### src/rtl/wb_port_arbiter.sv
// wb_port_arbiter
// Shares the single register-file write port between two requesters:
//   A - single-cycle ALU writeback. It has priority and no backpressure.
//   B - multi-cycle load/multiply unit. One result is buffered in a hold register.
// B can be held for at most MAX_WAIT consecutive A wins. After that the
// arbiter stalls the A pipeline for one cycle and writes the held B result.
//
// Ports:
//   clk, rst_n           clock, asynchronous active-low reset
//   aValid/aReg/aData    A writeback request (held stable by upstream while stallA=1)
//   bValid/bReady        B result handshake (accepted when both are high)
//   bReg/bData           B result
//   stallA               freeze the A pipeline for one cycle
//   wbSel                registered mux select, 0 = A path, 1 = B path
//   wbEn/wbReg/wbData    registered register-file write port
module wb_port_arbiter #(
  parameter int DATA_W   = 64,
  parameter int REG_W    = 5,
  parameter int MAX_WAIT = 4,
  parameter int ZERO_REG = 31
) (
  input  logic              clk,
  input  logic              rst_n,
  input  logic              aValid,
  input  logic [REG_W-1:0]  aReg,
  input  logic [DATA_W-1:0] aData,
  input  logic              bValid,
  output logic              bReady,
  input  logic [REG_W-1:0]  bReg,
  input  logic [DATA_W-1:0] bData,
  output logic              stallA,
  output logic              wbSel,
  output logic              wbEn,
  output logic [REG_W-1:0]  wbReg,
  output logic [DATA_W-1:0] wbData
);

  // IDLE means the hold register is empty. WAIT and FORCE both mean it is occupied.
  typedef enum logic [1:0] {
    IDLE  = 2'd0,
    WAIT  = 2'd1,
    FORCE = 2'd2
  } state_t;

  localparam logic [2:0]       MAX_CNT  = 3'(MAX_WAIT);
  localparam logic [REG_W-1:0] ZERO_IDX = REG_W'(ZERO_REG);

  state_t              state_q, state_d;
  logic [2:0]          cnt_q, cnt_d;
  logic [2:0]          cnt_inc;
  logic [REG_W-1:0]    hold_reg_q;
  logic [DATA_W-1:0]   hold_data_q;
  logic                capture;
  logic                grant_a, grant_b;
  logic [REG_W-1:0]    grant_reg;
  logic [DATA_W-1:0]   grant_data;

  assign bReady  = (state_q == IDLE);
  assign stallA  = (state_q == FORCE);
  assign cnt_inc = cnt_q + 3'd1;

  // Next-state and grant decision. A result captured in IDLE is not granted
  // in the same cycle: the grant in IDLE can only go to A.
  always_comb begin
    state_d = state_q;
    cnt_d   = cnt_q;
    grant_a = 1'b0;
    grant_b = 1'b0;
    capture = 1'b0;
    case (state_q)
      IDLE: begin
        grant_a = aValid;
        if (bValid) begin
          capture = 1'b1;
          state_d = WAIT;
          cnt_d   = 3'd0;
        end
      end
      WAIT: begin
        if (!aValid) begin
          grant_b = 1'b1;
          state_d = IDLE;
          cnt_d   = 3'd0;
        end else begin
          grant_a = 1'b1;
          cnt_d   = cnt_inc;
          if (cnt_inc == MAX_CNT) begin
            state_d = FORCE;
          end
        end
      end
      FORCE: begin
        // A is frozen upstream, so it re-presents the same request next cycle.
        grant_b = 1'b1;
        state_d = IDLE;
        cnt_d   = 3'd0;
      end
      default: begin
        state_d = IDLE;
        cnt_d   = 3'd0;
      end
    endcase
  end

  assign grant_reg  = grant_b ? hold_reg_q  : aReg;
  assign grant_data = grant_b ? hold_data_q : aData;

  // State and wait counter. Reset discards any held B result.
  always_ff @(posedge clk or negedge rst_n) begin
    if (!rst_n) begin
      state_q <= IDLE;
      cnt_q   <= 3'd0;
    end else begin
      state_q <= state_d;
      cnt_q   <= cnt_d;
    end
  end

  // Hold register. It is loaded only when a B result is accepted.
  always_ff @(posedge clk or negedge rst_n) begin
    if (!rst_n) begin
      hold_reg_q  <= '0;
      hold_data_q <= '0;
    end else if (capture) begin
      hold_reg_q  <= bReg;
      hold_data_q <= bData;
    end
  end

  // Registered write port. A grant to the zero register still updates
  // reg/data/select but leaves the write enable low. With no grant, only
  // the enable drops.
  always_ff @(posedge clk or negedge rst_n) begin
    if (!rst_n) begin
      wbEn   <= 1'b0;
      wbSel  <= 1'b0;
      wbReg  <= '0;
      wbData <= '0;
    end else if (grant_a || grant_b) begin
      wbEn   <= (grant_reg != ZERO_IDX);
      wbSel  <= grant_b;
      wbReg  <= grant_reg;
      wbData <= grant_data;
    end else begin
      wbEn   <= 1'b0;
    end
  end

endmodule

### config.mk
export PLATFORM = asap7
export DESIGN_NAME = wb_port_arbiter
export DESIGN_NICKNAME = d
export VERILOG_FILES = /design/src/rtl/wb_port_arbiter.sv
export SDC_FILE = /design/constraint.sdc
export NUM_CORES = 1
export LEC_CHECK = 0
export BUFFER_PORTS_ARGS = -buffer_cell BUFx3_ASAP7_75t_R
export CORE_MARGIN = 1.2
export CORE_UTILIZATION = 52
export CORNER = TC
export DETAILED_ROUTE_END_ITERATION = 10
export GPL_TIMING_DRIVEN = 0
export HOLD_SLACK_MARGIN = 12.0
export PLACE_DENSITY = 0.8
export SLEW_MARGIN = 20
export SYNTH_ARGS = -nofsm -noshare
export SYNTH_HDL_FRONTEND = slang
export SYNTH_SLANG_ARGS = --single-unit
### constraint.sdc
# times in ps, capacitances in fF
create_clock -name clk -period 570 [get_ports clk]
set_clock_uncertainty 10 [all_clocks]
set_input_delay 85.5 -clock clk [delete_from_list [all_inputs] [get_ports clk]]
set_output_delay 85.5 -clock clk [all_outputs]
set_load 1 [all_outputs]
; After elaboration in Yosys (flattened, before gate mapping)
; Cells that the tools add are included.
[totals]
inputBits = 142
elab_cells = 34
reg_bits = 145
out_inout_bits = 73
[op_classes]
mux = 16
reduce_logical = 3
eq_ne = 6
add_sub_neg = 1
[ops]
columns = cell, n
row1 = 2-to-1 mux 64 bit, 1
row2 = 2-to-1 mux 2 bit, 3
row3 = 2-to-1 mux 3 bit, 2
row4 = one-hot mux 3 bit (2 select lines), 1
row5 = 2-to-1 mux 1 bit, 5
row6 = 2-to-1 mux 5 bit, 1
row7 = "!= test 5 bit, second input constant", 1
row8 = one-hot mux 1 bit (2 select lines), 2
row9 = one-hot mux 2 bit (2 select lines), 1
row10 = "adder 3 x 1 -> 3 bit, second input constant", 1
row11 = "== test 3 bit, second input constant", 1
row12 = "!= test 3 bit, second input constant", 1
row13 = "== test 2 x 1 -> 1 bit, second input constant", 1
row14 = "== test 2 bit, second input constant", 1
row15 = zero test 2 bit, 1
row16 = "!= test 2 bit, second input constant", 1
row17 = AND reduction 2 bit, 1
row18 = logical OR 1 bit, 1

; Longest topological paths before layout
[depth]
ltp_word = 5
ltp_mapped = 7
ltp_nobuf = 4

; Least setup slack after synthesis
; Ideal clock, no wire load.
[synth_path]
path_type = input -> register
start = input port aValid
end = register wbReg[0]
slack_ps = 290.2
t_arrival_ps = 242.9
path_stages = 7
setup_ps = 26.9
required_ps = 533.1
cell_sequence = BUFx4f -> OA21x2 -> OA21x2 -> BUFx6f -> BUFx12f -> OR3x1 -> OAI21x1
[synth_between]
elab_chain_cells = 3
elab_cells_between_ends = 6
[synth_lines]
columns = element, line
row1 = start: declaration, 24  ; input logic aValid,
row2 = 2-to-1 mux 1 bit, 80  ; if (!aValid) begin
row3 = one-hot mux 1 bit (2 select lines), 70  ; case (state_q)
row4 = 2-to-1 mux 5 bit / logical OR 1 bit (equally long branches), "105, 139"
row5 = end signal: assignment, 142  ; wbReg <= grant_reg;
row6 = end: declaration, 34  ; output logic [REG_W-1:0] wbReg,
; Parallel ways exist; a longest one is shown, timed or not.
; A chain may end at the register's enable or synchronous reset.

; Worst setup path after layout
[layout_path]
start = register state_q[1]
end = output port stallA
[layout_between]
elab_chain_cells = 1
[layout_lines]
columns = element, line
row1 = start: declaration, 48  ; state_t state_q, state_d;
row2 = start signal: assignment, 114  ; state_q <= state_d;
row3 = == test 2 bit, 59  ; assign stallA = (state_q == FORCE);
row4 = end: declaration, 31  ; output logic stallA,
; Every way passes these cells.

==> impl_metrics.yaml <==
floorplan:
  coreArea_um2: 179
  start_util_pct: 53.8
  dieArea_um2: 257
  die_y_um: 16.0
  std_cell_rows: 49
  die_w_um: 16.0
  num_io_pins: 215
timing:
  max_freq_ghz: 2.91
  slew_headroom_pct: 65.3
  timing.final.crit_share_pct: 60.2
  setup_viol: 0
  worst_slew_pin_slew_ps: 111
  fin_tns_setup_ps: 0
  period_needed_ps: 343
  rsz0062_at_grt: "false"
  drv_slew: 0
  hold_viol_final: 0
setup_path:
  cp-startpoint: "state_q[1]"
  endpoint_kind: "primary output"
  reg2reg_slack_ps: 291
  worstReg2RegEnd: "wbData[49]"
  crit_arrival_ps: 248
  critPathLaunchType: "flip-flop"
  r2r_start: "state_q[1]"
  path_max_fanout: 10
  r2r_cells: 6
  path_class: "reg -> out"
  critPathCapture: "stallA"
  cp_data_required_time_ps: 475
power_and_ir_drop:
  finalPower_w: 0.000922
  power_density_nw_per_um2: 6750
  total_leakage_power_nw: 93.3
  vdd_drop_max_uv: 2540
clock_network:
  cts_made_buffers: 17
  clockBufferDepth: 2
  clk_latency_ps: 83
  clk_pin_slew_ps: 16
  post_cts_resized: 0
  htreeDepth: 4
  clock_sinks: 145
  cts-root-buf: "BUFx4"
  cts_tree: "built"
synth:
  ys_seq_area_share_pct: 57.0
  syn_area_per_cell_um2: 0.164
  synth_cell_types: 26
  synth.ff_latch_count: 145
  syn_area_um2: 96.4
  yosysWarnings: 1
  synthCells: 587
run:
  max_cap_violations: 0
drt:
  vias_per_cell: 6.39
  vias: 7440
  routed_wirelength_um: 2320
  first_pass_iters: 4
  dr.first_iter.drc_count: 323
  wl_per_cell_um: 1.99
  drc: 0
  ant_nets: 0
global_route:
  grt_overflow: 0
  grt_pass1_vias: 7017
  grt_pass1_wl_um: 3600
  track_usage_pct: 10.8
  grt_max_degree: 60
final_layout:
  final_cell_mix: "BUFx3, DFFASRHQNx1, TIEHIx1, NOR2x1, BUFx2"
  layout_commonest_cell: "BUFx3"
  stdcell_count: 1164
  diodes: 0
  area_growth_pct: 41.6
  fin_nets: 1196
  drive_above_1_share_pct: 37.0
  fillCellCount: 865
place:
  dpl.cell_count: 1044
  io_buffers: 213
  hpwl_um: 1670
  routabilityCongestion: 0.564
hold_path:
  hp-class: "in -> async"
outcome:
  status: "complete, no violations"
-- Yosys cell counts, drive strengths merged --
cell type | instances | area [µm²]
AND3 | 4 | 0.467
AO21 | 76 | 6.66
AND2 | 5 | 0.437
OR2 | 3 | 0.262
DFFASRHQN | 145 | 55.0
OA21 | 4 | 0.408
TIEHI | 1 | 0.0437
OR4 | 2 | 0.204
NOR2 | 136 | 12.0
AOI21 | 5 | 0.583
OA31 | 1 | 0.219
OA211 | 2 | 0.233
OR3 | 6 | 0.525
OAI21 | 9 | 1.05
INV | 77 | 3.37
BUF | 41 | 5.16
AO22 | 1 | 0.131
NAND2 | 5 | 0.437
AO221 | 64 | 9.33
-- layer usage --
layer | GRT usage [%] | part of all wire, % | wire [µm] | vias to the layer above
M4 | 5.56 | 15 | 336 | 119
M6 | 0 | 0 | 0 | 0
M7 | 0 | 0 | 0 | -
M2 | 23.8 | 34 | 777 | 3946
M5 | 4.21 | 5.5 | 128 | 0
M3 | 19.9 | 46 | 1070 | 626
M1 | - | - | - | 2749
-- state kept, by name, indices dropped and copies added, names as in the netlist --
register / flops
cnt_q: 3
hold_data_q: 64
hold_reg_q: 5
state_q: 2
wbData: 64
wbEn: 1
wbReg: 5
wbSel: 1
-- power by group --
group          switching [W]  total [W]  internal, W
Combinational       0.000122   0.000267     0.000145
Sequential         0.0000405   0.000377     0.000336
Clock               0.000123   0.000278     0.000155
Total               0.000286   0.000922     0.000636
-- kinds of logic after synthesis --
group           after synthesis  synth area share [%]
flops                       145                  57.0
compound gates              162                  19.3
other cells                   1                0.0454
buf+inv                     118                  8.84
simple gates                161                  14.8
-- what timing repair did --
| action | 4_1_cts | 5_1_grt |
|---|---|---|
| hold buffers | 67 | 22 |
| endpoints found under the hold margin | 104 | 22 |
| setup buffers | 0 | 0 |
| setup endpoints to repair | 0 | 0 |
-- critical path, cell delays in order, from the launching register on --
cell and delay, ps:
DFFASRHQNx1 76, BUFx6f 32, INVx1 15, AND2x2 21
BUFx3 17
-- through the flow --
step                hold slack, ps  cell area, µm²  util, %  worst slack, ps
floorplan                     44.7             103        -              290
global placement              46.5             124     69.3              279
detailed placement            46.6             125     69.8              278
CTS                           12.1             135     75.3              223
global route                  11.6             137     76.2              216
finish                        13.3             137     76.2              227
-- worst min path at each step --
stage	from	endpoint	slack (ps)	cells past startpoint
2_1_floorplan	wbSel	wbSel	45	1
3_3_place_gp	wbSel	wbSel	46	1
3_5_place_dp	wbSel	wbSel	47	1
4_1_cts	bData[35]	hold_data_q[35]	12	2
5_1_grt	aData[5]	wbData[5]	12	2
6_report	rst_n	wbData[26]	13	2
-- final cells by class --
class	instances	area (µm²)	area share, %
Buffer	41	5.16	3.78
Tie cell	145	6.34	4.64
Timing Repair Buffer	304	26.0	19.1
Clock buffer	21	4.05	2.97
Inverter	77	3.37	2.47
Clock inverter	10	0.919	0.672
Multi-Input combinational cell	323	32.9	24.1
Tap cell	98	2.86	2.09
Sequential cell	145	55.0	40.2
(Power assumes the default switching activity.)
